--- src/rtl/event_encoder_8to3.sv ---
// Registered 8-to-3 request encoder: captures request lines into a pending
// register and offers the highest-priority index through a valid/ack handshake.
module event_encoder_8to3 #(
    parameter bit LOW_FIRST = 1'b1
) (
    input  logic       clk,
    input  logic       rst_n,
    input  logic       E,
    input  logic [7:0] req,
    input  logic       ack,
    input  logic       ovf_clr,
    output logic [2:0] code,
    output logic       valid,
    output logic [7:0] pending,
    output logic       overflow
);

    typedef enum logic {IDLE, OFFER} state_t;

    state_t     state;
    logic [7:0] clr_mask;
    logic [7:0] pending_next;
    logic       ovf_hit;
    logic [2:0] pick;

    always_comb begin
        clr_mask = '0;
        if (valid && ack) begin
            clr_mask[code] = 1'b1;
        end
        // Set dominates clear: a new request on the acknowledged bit survives.
        pending_next = (pending & ~clr_mask) | req;
        ovf_hit      = |(req & pending & ~clr_mask);

        // Last match wins, so scan toward the highest-priority bit.
        pick = '0;
        if (LOW_FIRST) begin
            for (int unsigned i = 8; i > 0; i--) begin
                if (pending[i-1]) pick = 3'(i - 1);
            end
        end else begin
            for (int unsigned i = 0; i < 8; i++) begin
                if (pending[i]) pick = 3'(i);
            end
        end
    end

    always_ff @(posedge clk or negedge rst_n) begin
        if (!rst_n) begin
            state    <= IDLE;
            pending  <= '0;
            code     <= '0;
            valid    <= 1'b0;
            overflow <= 1'b0;
        end else begin
            pending <= pending_next;
            if (ovf_hit) begin
                overflow <= 1'b1;
            end else if (ovf_clr) begin
                overflow <= 1'b0;
            end

            case (state)
                IDLE: begin
                    if (E && (pending != '0)) begin
                        code  <= pick;
                        valid <= 1'b1;
                        state <= OFFER;
                    end
                end
                OFFER: begin
                    if (ack) begin
                        valid <= 1'b0;
                        state <= IDLE;
                    end
                end
                default: begin
                    valid <= 1'b0;
                    state <= IDLE;
                end
            endcase
        end
    end

endmodule
--- config.mk ---
export PLATFORM = asap7
export DESIGN_NAME = event_encoder_8to3
export DESIGN_NICKNAME = d
export VERILOG_FILES = /design/src/rtl/event_encoder_8to3.sv
export SDC_FILE = /design/constraint.sdc
export NUM_CORES = 1
export LEC_CHECK = 0
export BUFFER_PORTS_ARGS = -buffer_cell BUFx2_ASAP7_75t_R
export CORE_ASPECT_RATIO = 1.1
export CORE_MARGIN = 2
export CORE_UTILIZATION = 29
export CORNER = TC
export DETAILED_ROUTE_END_ITERATION = 7
export PLACE_DENSITY = 0.62
export REMOVE_ABC_BUFFERS = 1
export SYNTH_ARGS = -nofsm -noshare
export SYNTH_HDL_FRONTEND = slang
export SYNTH_SLANG_ARGS = --single-unit
--- constraint.sdc ---
# times in ps, capacitances in fF
create_clock -name clk -period 281 [get_ports clk]
set_input_delay 42.15 -clock clk [delete_from_list [all_inputs] [get_ports clk]]
set_output_delay 42.15 -clock clk [all_outputs]
set_load 2 [all_outputs]
=== Word level (Yosys, flattened, before mapping) ===
Index checks and enable logic that the tools add are counted.

* $lt $le $gt $ge: 2
* Equal/unequal tests: 2
* Multiplexer cells: 19
* Bitwise gates (word level): 6
* Reduce and logical (&&, ||, !) cells: 8

{| class="wikitable"
|+ Operator list
! kind !! count
|-
| AND 8 bit || 3
|-
| two-way mux 3 bit || 8
|-
| two-way mux 8 bit || 1
|-
| NOT 8 bit || 1
|-
| bitwise OR 8 bit || 1
|-
| nonzero test 8 bit || 1
|-
| OR reduction 8 bit || 1
|-
| two-way mux 1 bit || 7
|-
| < comparator 3 x 4 -> 1 bit, second input constant || 1
|-
| inequality test 2 bit, second input constant || 2
|-
| case mux 1 bit (2 select lines) || 2
|-
| AND reduction 2 bit || 2
|-
| demux 1 bit (select 3 bit) || 1
|-
| >= comparator 3 x 1 -> 1 bit, second input constant || 1
|-
| logical AND 1 bit || 3
|-
| nonzero test 2 bit || 1
|-
| NOT 1 bit || 1
|}

* Bits in registers: 14
* Logic and storage cells: 42

=== Depth between registers and ports, before layout ===
Gate-level depths: netlist (run 1).

* Depth in word-level cells: 9
* Gate-level depth with buffers: 6

=== Worst setup path after synthesis (run 1) ===
No wires, ideal clock.

* Kind: register to register
* Start: reg code[1]
* End: reg overflow
* Setup time: 8.7 ps
* Arrival: 225.8 ps
* Required time: 272.3 ps
* Path slack: 46.5 ps
* Cell stages (with the launch flop): 6
* Buffers on the path: 0
* Cell sequence: DFFASRHQNx1 > INVx2 > OR5x1 > AND2x2 > AO222x2 > OR3x1

* Cells in the longest elaborated chain, start to end: 9

{| class="wikitable"
|+ Ends and longest elaborated chain
! what !! RTL line !! text
|-
| from (decl) || 12 || <nowiki>output logic [2:0] code,</nowiki>
|-
| from (signal assigned) || 66 || <nowiki>code <= pick;</nowiki>
|-
| < comparator 3 x 4 -> 1 bit (implied by the code) / >= comparator 3 x 1 -> 1 bit (equally long branches) || 29 || <nowiki>clr_mask[code] = 1'b1;</nowiki>
|-
| logical AND 1 bit (implied by the code) || 29 ||
|-
| two-way mux 1 bit (implied by the code) || 29 ||
|-
| demux 1 bit (select 3 bit) (*) || 29 ||
|-
| two-way mux 8 bit (*) || 28 || <nowiki>if (valid && ack) begin</nowiki>
|-
| NOT 8 bit (*) || 33 || <nowiki>ovf_hit = |(req & pending & ~clr_mask);</nowiki>
|-
| AND 8 bit (*) || 33 ||
|-
| OR reduction 8 bit (*) || 33 ||
|-
| two-way mux 1 bit / nonzero test 2 bit (equally long branches) || n/a ||
|-
| to (signal assigned) || 54 || <nowiki>overflow <= 1'b0;</nowiki>
|-
| to (signal assigned) || 58 || <nowiki>overflow <= 1'b1;</nowiki>
|-
| to (signal assigned) || 60 || <nowiki>overflow <= 1'b0;</nowiki>
|-
| to (decl) || 15 || <nowiki>output logic overflow</nowiki>
|}

Mark *: on every way between the ends. The rest lies on a longest branch, timed or not.
A chain may end at the register's enable or synchronous reset.

=== Final worst setup path (run 1) ===
* Start: reg code[2]
* End: reg overflow

The elaborated chain is that of the path after synthesis.

==> impl_metrics.env, run 1 <==
export IMPL_ctsHoldBuffers=0
export IMPL_clock_tree_htree_level_count=1
export IMPL_grt_pass1_vias=870
export IMPL_timing_rr_start="code[2]"
export IMPL_m3RoutedLength_um=125
export IMPL_rsz0062_at_grt="no"
export IMPL_synth_seq_cells=14
export IMPL_clock_fmax_mhz=4037
export IMPL_vias_per_cell=5.503
export IMPL_cts_sinks=14
export IMPL_worstSkewPairLatency_ps=42
export IMPL_finish_net_count=136
export IMPL_timing_max_cap_violations=0
export IMPL_hpwl_um=239.6
export IMPL_placement_io_buffers=25
export IMPL_worst_pin_slew_ps=71.01
export IMPL_cp_cell_sequence="OR5x1 > AND2x2 > AO222x2 > OR3x1"
export IMPL_critPathMaxStageDelay_ps=90
export IMPL_r2r_end="overflow"
export IMPL_coreArea_um2=36.22
export IMPL_layout_drive_gt1_share_pct=33.88
export IMPL_global_route_usage_total_pct=3.294
export IMPL_pin_count_of_the_biggest_net_entering_global_routing=15
export IMPL_ir_worst_vdd_uv=4919
export IMPL_setup_reg_to_reg_worst_slack_ps=33
export IMPL_die_width_um=9.916
export IMPL_antenna_diode_count=0
export IMPL_grt_remaining_overflow=0
export IMPL_synth_area_leader_cell="DFFASRHQNx1_ASAP7_75t_R"
export IMPL_comb_power_share_pct=25.5
export IMPL_cts_inserted_buffers=3
export IMPL_row_count=23
export IMPL_start_to_end_type_of_the_worst_setup_path="flip-flop to flip-flop"
export IMPL_failing_checks="hold timing"
export IMPL_die_area_um2=104.2
export IMPL_timing_hold_ws_ps=-0.05391
export IMPL_fin_crit_ps=247.7
export IMPL_post_synth_main_area_contributors="DFFASRHQNx1_ASAP7_75t_R (48%), AO21x1_ASAP7_75t_R (7.0%), INVx1_ASAP7_75t_R (5.1%)"
export IMPL_clk_transition_reported_paths_ps=26
export IMPL_report_final_hold_viol_count=2
export IMPL_slew_headroom_pct=77.81
export IMPL_critical_path_n_buffers_inverters=0
export IMPL_rd_place_congestion=0.4767
export IMPL_cts_max_path_buffers=2
export IMPL_total_wirelength_um=279
export IMPL_io_pins=26
export IMPL_netlist_cell_type_count=23
export IMPL_die_height_um=10.51
export IMPL_initial_core_util_pct=30.84
export IMPL_instances_no_fill=167
export IMPL_status="finished, violations left"
export IMPL_fraction_of_power_consumed_by_sequential_logic_pct=50.4
export IMPL_synth_yosys_warnings=1
export IMPL_critPathCaptureType="flip-flop"
export IMPL_timing_max_transition_violations_final=0
export IMPL_post_synth_instance_area_um2=11.17
export IMPL_fin_tns_setup_ps=0
export IMPL_worstHoldPathType="input port to asynchronous set/reset pin"
export IMPL_first_iter_violations=15
export IMPL_reg2reg_depth=4
export IMPL_share_of_the_yosys_chip_area_belonging_to_registers_pct=47.52
export IMPL_drc=0
export IMPL_avgRoutedWirePerCell_um=1.671
export IMPL_netlist_area_leader_share_pct=47.52
export IMPL_cts_tree="built"
export IMPL_m2_length_um=106
export IMPL_number_of_standard_cells_after_synthesis=81
export IMPL_gates_resized_cts_repair=0
export IMPL_p_switching_uw=43.70
export IMPL_critical_path_max_fanout=9
export IMPL_worst_endpoint_arrival_ps=285
export IMPL_intPower_uw=79.68
export IMPL_cp_data_required_time_ps=318
export IMPL_p_sw_share_pct=35.41
export IMPL_worstSetupStartpointType="flip-flop"
export IMPL_synth_area_per_cell_um2=0.1379
export IMPL_clock_root_buffer="BUFx2_ASAP7_75t_R"
export IMPL_final_min_period_over_clock_period_pct=88.15
export IMPL_relative_contribution_of_the_clock_network_to_total_power_pct=24.1
export IMPL_postCtsSetupBuffers=0
export IMPL_drtPass1Iterations=2
export IMPL_via_count=919
export IMPL_post_place_cells=164
export IMPL_routed_wl_m4_um=33
export IMPL_pwr_density_cell_nw_per_um2=8240
export IMPL_slowest_stage="DFFASRHQNx1_ASAP7_75t_R"
export IMPL_areaGrowthSynthToFinish_pct=34.08
export IMPL_grt_first_pass_wirelength_um=434
export IMPL_finClkSkew_ps=3.531
export IMPL_critical_path_top_delay_family="simple AND/OR/NAND/NOR gates"
export IMPL_drtAntennaViolNets=0
export IMPL_leakage_nw=10.47
export IMPL_setup_viol_count_final=0
## power by group through the flow
stage	Combinational (mW)	Sequential (mW)	Clock [mW]
after floorplan	0.0206	0.0628	0
after global placement	0.0314	0.0636	0
after detailed placement	0.0317	0.0637	0
after CTS	0.0317	0.0622	0.0298
after global routing	0.0334	0.0627	0.0319
final	0.0315	0.0622	0.0297
## synthesized netlist by cell type
| cell type | count |
|---|---|
| DFFASRHQNx1_ASAP7_75t_R | 14 |
| INVx1_ASAP7_75t_R | 13 |
| AO21x1_ASAP7_75t_R | 9 |
| INVx2_ASAP7_75t_R | 4 |
| OAI21x1_ASAP7_75t_R | 4 |
| OR2x2_ASAP7_75t_R | 4 |
| OR4x1_ASAP7_75t_R | 4 |
| AND3x1_ASAP7_75t_R | 3 |
| AND4x1_ASAP7_75t_R | 3 |
| AND5x1_ASAP7_75t_R | 3 |
| NAND2x1_ASAP7_75t_R | 3 |
| OR3x1_ASAP7_75t_R | 3 |
| AND2x2_ASAP7_75t_R | 2 |
| NOR2x1_ASAP7_75t_R | 2 |
| OR5x1_ASAP7_75t_R | 2 |
| AO222x2_ASAP7_75t_R | 1 |
| AO32x1_ASAP7_75t_R | 1 |
| AOI21x1_ASAP7_75t_R | 1 |
| BUFx6f_ASAP7_75t_R | 1 |
| NOR3x1_ASAP7_75t_R | 1 |
| OA211x2_ASAP7_75t_R | 1 |
| OA22x2_ASAP7_75t_R | 1 |
| TIEHIx1_ASAP7_75t_R | 1 |
## state kept, by name, summed over array words and instances (netlist names)
signal    flops
code          3
state         1
pending       8
valid         1
overflow      1
## metrics by stage
step                      setup slack (ps)  power (mW)  area, um2  utilization (%)  hold slack, ps
after CTS                            35.28      0.1237      14.97            41.34          0.7742
after detailed placement             39.54     0.09541      14.76            40.74           51.07
after floorplan                      45.21     0.08336      11.59                -           20.99
after global placement               40.88     0.09503      14.76            40.74           50.54
after global routing                 29.82      0.1280      14.97            41.34         0.09435
final                                33.31      0.1234      14.97            41.34        -0.05391
## logic make-up (layout without fill, tap and decap cells)
logic type,Yosys count,after routing,share of synthesized area (%)
buffers and inverters,18,45,8.486
other,1,14,0.3916
AND/OR/NAND/NOR,30,30,26.37
flip-flops,14,14,47.52
AO/OA/AOI/OAI,18,18,17.23
## cell usage in the layout (no fill, tap or decap), drive strengths merged
cell type / instances
BUF: 28
INV: 17
DFFASRHQN: 14
TIEHI: 14
AO21: 9
OR4: 4
OAI21: 4
OR2: 4
NAND2: 3
AND5: 3
AND4: 3
AND3: 3
OR3: 3
OR5: 2
AND2: 2
NOR2: 2
AOI21: 1
OA22: 1
NOR3: 1
AO222: 1
OA211: 1
AO32: 1
## layer usage
layer / track usage, % / part of all wire, % / vias to the layer above
M3: 6.112 / 45 / 59
M6: 0 / 0 / 0
M5: 1.688 / 4.7 / 0
M7: 0 / 0 / -
M1: - / - / 351
M2: 6.773 / 38 / 496
M4: 1.627 / 12 / 13
## how the worst max path moves through the flow
| stage | end | cells past startpoint | slack, ps | startpoint |
|---|---|---|---|---|
| floorplan | overflow | 4 | 45 | code[2] |
| global placement | overflow | 4 | 41 | code[2] |
| detailed placement | overflow | 4 | 40 | code[2] |
| CTS | overflow | 4 | 35 | code[2] |
| global route | overflow | 5 | 30 | valid |
| finish | overflow | 4 | 33 | code[2] |
## area by class of cell
| class | instances | area (um2) |
|---|---|---|
| fill | 194 | 21.24 |
| sequential | 14 | 5.307 |
| multi-input combinational | 48 | 4.870 |
| timing repair buffer | 25 | 1.823 |
| tap | 46 | 1.341 |
| inverter | 17 | 0.8019 |
| tie | 14 | 0.6124 |
| clock buffer | 3 | 0.2187 |
Power figures use the tool's default switching activity.
==> run 2, diff against run 1 <==
==> constraint.sdc (replaced) <==
# times in ps, capacitances in fF
create_clock -name clk -period 281 [get_ports clk]
set_input_delay 28.1 -clock clk [delete_from_list [all_inputs] [get_ports clk]]
set_output_delay 28.1 -clock clk [all_outputs]
set_load 2 [all_outputs]
==> run 2 against run 1 <==
The flow now finishes without violations. Core utilization grew 0.40 points. Design area grew 0.97%. Combinational power grew 1%. Critical endpoint unchanged. Largest cell class unchanged.
==> impl_metrics.env, run 2 (synthesized netlist as in run 1, its figures left out) <==
export IMPL_relative_contribution_of_the_clock_network_to_total_power_pct=23.9
export IMPL_ir_worst_vdd_uv=4910
export IMPL_row_count=23
export IMPL_drtPass1Iterations=3
export IMPL_drc=0
export IMPL_status="finished clean"
export IMPL_clock_fmax_mhz=4044
export IMPL_report_final_hold_viol_count=0
export IMPL_pin_count_of_the_biggest_net_entering_global_routing=15
export IMPL_hpwl_um=239.6
export IMPL_p_switching_uw=43.60
export IMPL_avgRoutedWirePerCell_um=1.657
export IMPL_rsz0062_at_grt="no"
export IMPL_comb_power_share_pct=25.8
export IMPL_top_registers="pending x8, code x3"
export IMPL_grt_remaining_overflow=0
export IMPL_clock_tree_htree_level_count=1
export IMPL_filler_cells=195
export IMPL_instances_no_fill=169
export IMPL_register_name_with_the_most_flops="pending"
export IMPL_total_wirelength_um=280
export IMPL_rd_place_congestion=0.4767
export IMPL_antenna_diode_count=0
export IMPL_areaGrowthSynthToFinish_pct=35.38
export IMPL_global_route_usage_total_pct=3.301
export IMPL_via_count=934
export IMPL_worst_pin_slew_ps=70.91
export IMPL_timing_critical_path_from="code[2]"
export IMPL_die_area_um2=104.2
export IMPL_drtAntennaViolNets=0
export IMPL_cts_sinks=14
export IMPL_clk_transition_reported_paths_ps=26
export IMPL_timing_rr_start="code[2]"
export IMPL_first_iter_violations=21
export IMPL_leakage_nw=10.60
export IMPL_initial_core_util_pct=30.84
export IMPL_final_min_period_over_clock_period_pct=88.01
export IMPL_postCtsSetupBuffers=0
export IMPL_sequential_cell_area_um2=5.307
export IMPL_timing_max_transition_violations_final=0
export IMPL_fraction_of_power_consumed_by_sequential_logic_pct=50.3
export IMPL_critPathCaptureType="flip-flop"
export IMPL_slew_headroom_pct=77.84
export IMPL_cts_tree="built"
export IMPL_cts_inserted_buffers=3
export IMPL_ctsHoldBuffers=2
export IMPL_cts_max_path_buffers=2
export IMPL_start_to_end_type_of_the_worst_setup_path="flip-flop to flip-flop"
export IMPL_die_width_um=9.916
export IMPL_p_sw_share_pct=35.26
export IMPL_cp_data_required_time_ps=318
export IMPL_die_height_um=10.51
export IMPL_critical_path_max_fanout=9
export IMPL_grt_first_pass_wirelength_um=437
export IMPL_fin_crit_ps=247.3
export IMPL_worstSetupStartpointType="flip-flop"
export IMPL_min_delay_start="req[3]"
export IMPL_worstSkewPairLatency_ps=42
export IMPL_worst_endpoint_arrival_ps=284
export IMPL_fin_tns_setup_ps=0
export IMPL_coreArea_um2=36.22
export IMPL_grt_pass1_vias=880
export IMPL_finish_net_count=138
export IMPL_clock_root_buffer="BUFx2_ASAP7_75t_R"
export IMPL_setup_viol_count_final=0
export IMPL_gates_resized_cts_repair=0
export IMPL_leading_cell_type_in_the_layout_fill_and_taps_excluded="BUFx2_ASAP7_75t_R"
export IMPL_vias_per_cell=5.527
export IMPL_placement_io_buffers=25
export IMPL_pwr_density_cell_nw_per_um2=8178
export IMPL_mostFrequentLayoutCells="BUFx2_ASAP7_75t_R (30), DFFASRHQNx1_ASAP7_75t_R (14), TIEHIx1_ASAP7_75t_R (14), INVx1_ASAP7_75t_R (13), AO21x1_ASAP7_75t_R (9)"
export IMPL_intPower_uw=80.03
export IMPL_post_place_cells=164
export IMPL_worstHoldPathType="input port to flip-flop"
export IMPL_max_reg_flops=8
export IMPL_timing_max_cap_violations=0
export IMPL_finClkSkew_ps=3.461
export IMPL_layout_drive_gt1_share_pct=34.96
export IMPL_multiInputGateArea_um2=4.870
export IMPL_io_pins=26
==> run 2: cell count changes in the layout (fill, tap and decap cells not counted) <==
cell	previous run	this run
BUFx2_ASAP7_75t_R	28	30
==> run 2: area by class of cell <==
type,count,area share [%]
flip-flops and latches,14,35.10
clock buffers,3,1.446
multi-input cells,48,32.21
inverters,17,5.304
well taps,46,8.872
tie cells,14,4.050
repair buffers,27,13.02
==> run 2: worst paths after layout <==
check	end	slack, ps	cells past startpoint
worst min register to register	state	62	1
worst max-delay path	overflow	34	4
min in group asynchronous	overflow	2	2
max in group asynchronous	pending[5]	257	2
worst max register to register	overflow	34	4
worst min-delay path	pending[3]	2	3
==> run 2: per-layer routing <==
metal / routed length (um) / GRT usage [%]
M2: 109 / 6.875
M3: 125 / 6.053
M4: 31 / 1.549
M5: 14 / 1.767
M6: 0 / 0
M7: 0 / 0
==> run 2: power groups by stage <==
stage | Sequential, mW | Combinational, mW | Clock, mW
after floorplan | 0.0628 | 0.0206 | 0
after global placement | 0.0636 | 0.0314 | 0
after detailed placement | 0.0637 | 0.0317 | 0
after CTS | 0.0622 | 0.0322 | 0.0298
after global routing | 0.0627 | 0.0339 | 0.0319
final | 0.0622 | 0.0319 | 0.0295
==> run 2: worst max-delay path, stage by stage (launching register included) <==
cell and delay (ps):
DFFASRHQNx1_ASAP7_75t_R 90, OR5x1_ASAP7_75t_R 58, AND2x2_ASAP7_75t_R 23, AO222x2_ASAP7_75t_R 42, OR3x1_ASAP7_75t_R 29
==> run 2: per-stage QoR <==
stage | utilization [%] | setup slack [ps] | power (mW) | hold WS (ps) | area [um2]
after floorplan | - | 45.21 | 0.08336 | 6.937 | 11.59
after global placement | 40.74 | 40.88 | 0.09503 | 36.49 | 14.76
after detailed placement | 40.74 | 39.54 | 0.09541 | 37.02 | 14.76
after CTS | 41.75 | 35.28 | 0.1242 | 1.747 | 15.12
after global routing | 41.75 | 29.82 | 0.1285 | 0.3302 | 15.12
final | 41.75 | 33.70 | 0.1236 | 1.661 | 15.12
==> run 3, diff against run 2 <==
CORE_UTILIZATION = 51   (was 29)
PLACE_DENSITY = 0.9   (was 0.62)
==> run 3 against run 2 <==
Via count increased by 0.32%. Largest cell class unchanged. Flip-flop and latch count unchanged. Routed wire length decreased by 6.1%. Critical path depth unchanged. Sequential power about the same. Critical endpoint unchanged. Die area decreased by 28%. Maximum frequency increased by 0.88%. Highest routed layer unchanged. Clock skew decreased by 0.52 ps. Design area decreased by 2.8%.
==> impl_metrics.env, run 3 (synthesized netlist as in run 1, its figures left out) <==
export IMPL_finClkSkew_ps=2.939
export IMPL_worstHoldPathType="input port to asynchronous set/reset pin"
export IMPL_cts_max_path_buffers=2
export IMPL_rd_place_congestion=0.5217
export IMPL_timing_max_cap_violations=0
export IMPL_leakage_nw=10.54
export IMPL_avgRoutedWirePerCell_um=1.686
export IMPL_comb_power_share_pct=25.9
export IMPL_post_place_ws_ps=36.81
export IMPL_m3RoutedLength_um=134
export IMPL_detailed_place_area_um2=14.41
export IMPL_antenna_diode_count=0
export IMPL_critPathCaptureType="flip-flop"
export IMPL_areaGrowthSynthToFinish_pct=31.60
export IMPL_relative_contribution_of_the_clock_network_to_total_power_pct=23.1
export IMPL_postLayoutCoreUtil_pct=73.20
export IMPL_coreArea_um2=20.08
export IMPL_global_route_usage_total_pct=4.409
export IMPL_finish_net_count=137
export IMPL_io_pins=26
export IMPL_drtAntennaViolNets=0
export IMPL_total_wirelength_um=263
export IMPL_initial_core_util_pct=55.63
export IMPL_die_area_um2=75.36
export IMPL_postCtsSetupBuffers=0
export IMPL_layout_setup_ws_ps=35.86
export IMPL_drc=0
export IMPL_die_height_um=8.907
export IMPL_p_sw_share_pct=34.83
export IMPL_register_name_with_the_most_flops="pending"
export IMPL_first_iter_violations=33
export IMPL_grt_remaining_overflow=0
export IMPL_p_switching_uw=42.70
export IMPL_rsz0062_at_grt="no"
export IMPL_final_area_um2=14.70
export IMPL_clock_root_buffer="BUFx2_ASAP7_75t_R"
export IMPL_cp_data_required_time_ps=319
export IMPL_clock_tree_htree_level_count=1
export IMPL_timing_max_transition_violations_final=0
export IMPL_drtPass1Iterations=3
export IMPL_report_final_hold_viol_count=0
export IMPL_pwr_density_cell_nw_per_um2=8341
export IMPL_grt_first_pass_wirelength_um=421
export IMPL_top_registers="pending x8, code x3"
export IMPL_worst_endpoint_arrival_ps=284
export IMPL_layout_drive_gt1_share_pct=34.43
export IMPL_final_min_period_over_clock_period_pct=87.24
export IMPL_cts_tree="built"
export IMPL_fraction_of_power_consumed_by_sequential_logic_pct=51.0
export IMPL_clk_transition_reported_paths_ps=24
export IMPL_worstSkewPairLatency_ps=41
export IMPL_via_count=937
export IMPL_post_place_cells=152
export IMPL_ir_worst_vdd_uv=3575
export IMPL_filler_cells=103
export IMPL_max_reg_flops=8
export IMPL_slew_headroom_pct=77.47
export IMPL_worst_pin_slew_ps=72.11
export IMPL_hpwl_um=233
export IMPL_setup_viol_count_final=0
export IMPL_grt_pass1_vias=905
export IMPL_routed_wl_m4_um=31
export IMPL_status="finished clean"
export IMPL_row_count=17
export IMPL_cts_sinks=14
export IMPL_die_width_um=8.461
export IMPL_m2_length_um=80
export IMPL_cts_inserted_buffers=3
export IMPL_clock_fmax_mhz=4079
export IMPL_placement_io_buffers=25
export IMPL_pin_count_of_the_biggest_net_entering_global_routing=15
export IMPL_start_to_end_type_of_the_worst_setup_path="flip-flop to flip-flop"
export IMPL_leading_cell_type_in_the_layout_fill_and_taps_excluded="BUFx2_ASAP7_75t_R"
export IMPL_fin_tns_setup_ps=0
export IMPL_critical_path_max_fanout=9
export IMPL_intPower_uw=79.87
export IMPL_mostFrequentLayoutCells="BUFx2_ASAP7_75t_R (29), DFFASRHQNx1_ASAP7_75t_R (14), TIEHIx1_ASAP7_75t_R (14), INVx1_ASAP7_75t_R (13), AO21x1_ASAP7_75t_R (9)"
export IMPL_instances_no_fill=156
export IMPL_fin_crit_ps=245.1
export IMPL_vias_per_cell=6.006
export IMPL_worstSetupStartpointType="flip-flop"
[run 3: cell types whose count changed in the layout (fill, tap and decap cells not counted), sizes merged]
cell	change
BUF	-1
[run 3: final timing paths]
path / from / endpoint / slack, ps / depth (start not counted)
worst max-delay path: code[2] / overflow / 36 / 4
worst min-delay path: rst_n / pending[2] / 1 / 2
worst max register to register: code[2] / overflow / 36 / 4
worst min register to register: pending[3] / pending[3] / 63 / 1
max in group asynchronous: rst_n / valid / 259 / 2
min in group clk: req[5] / pending[5] / 4 / 2
[run 3: per-stage QoR]
stage                     total power, mW  hold WS [ps]
after global routing               0.1264         1.313
final                              0.1226         1.089
after global placement            0.09446         35.48
after floorplan                   0.08336         6.937
after CTS                          0.1223         2.676
after detailed placement          0.09542         35.87
[run 3: what timing repair did]
item,4_1_cts,5_1_grt
hold buffers,1,0
gates resized for setup,0,0
hold endpoints to repair,14,0
[run 3: critical path, cell delays in order, from the launching register on]
cell                     delay (ps)
DFFASRHQNx1_ASAP7_75t_R          89
OR5x1_ASAP7_75t_R                58
AND2x2_ASAP7_75t_R               23
AO222x2_ASAP7_75t_R              42
OR3x1_ASAP7_75t_R                30
[run 3: area by class of cell]
| type | instances | area (um2) | area share, % |
|---|---|---|---|
| Sequential cell | 14 | 5.307 | 36.11 |
| Tie cell | 14 | 0.6124 | 4.167 |
| Timing Repair Buffer | 26 | 1.895 | 12.90 |
| Tap cell | 34 | 0.9914 | 6.746 |
| Clock buffer | 3 | 0.2187 | 1.488 |
| Inverter | 17 | 0.8019 | 5.456 |
| Multi-Input combinational cell | 48 | 4.870 | 33.14 |
[run 3: power by group through the flow]
stage	Clock, mW	Sequential [mW]	Combinational, mW
after floorplan	0	0.0628	0.0206
after global placement	0	0.0635	0.0310
after detailed placement	0	0.0639	0.0315
after CTS	0.0281	0.0623	0.0318
after global routing	0.0302	0.0627	0.0335
final	0.0283	0.0625	0.0318
[run 3: layer usage]
| layer | part of all wire, % | GRT usage, % |
|---|---|---|
| M5 | 6.5 | 1.834 |
| M4 | 12 | 1.949 |
| M6 | 0 | 0 |
| M7 | 0 | 0 |
| M3 | 51 | 9.478 |
| M2 | 30 | 8.112 |
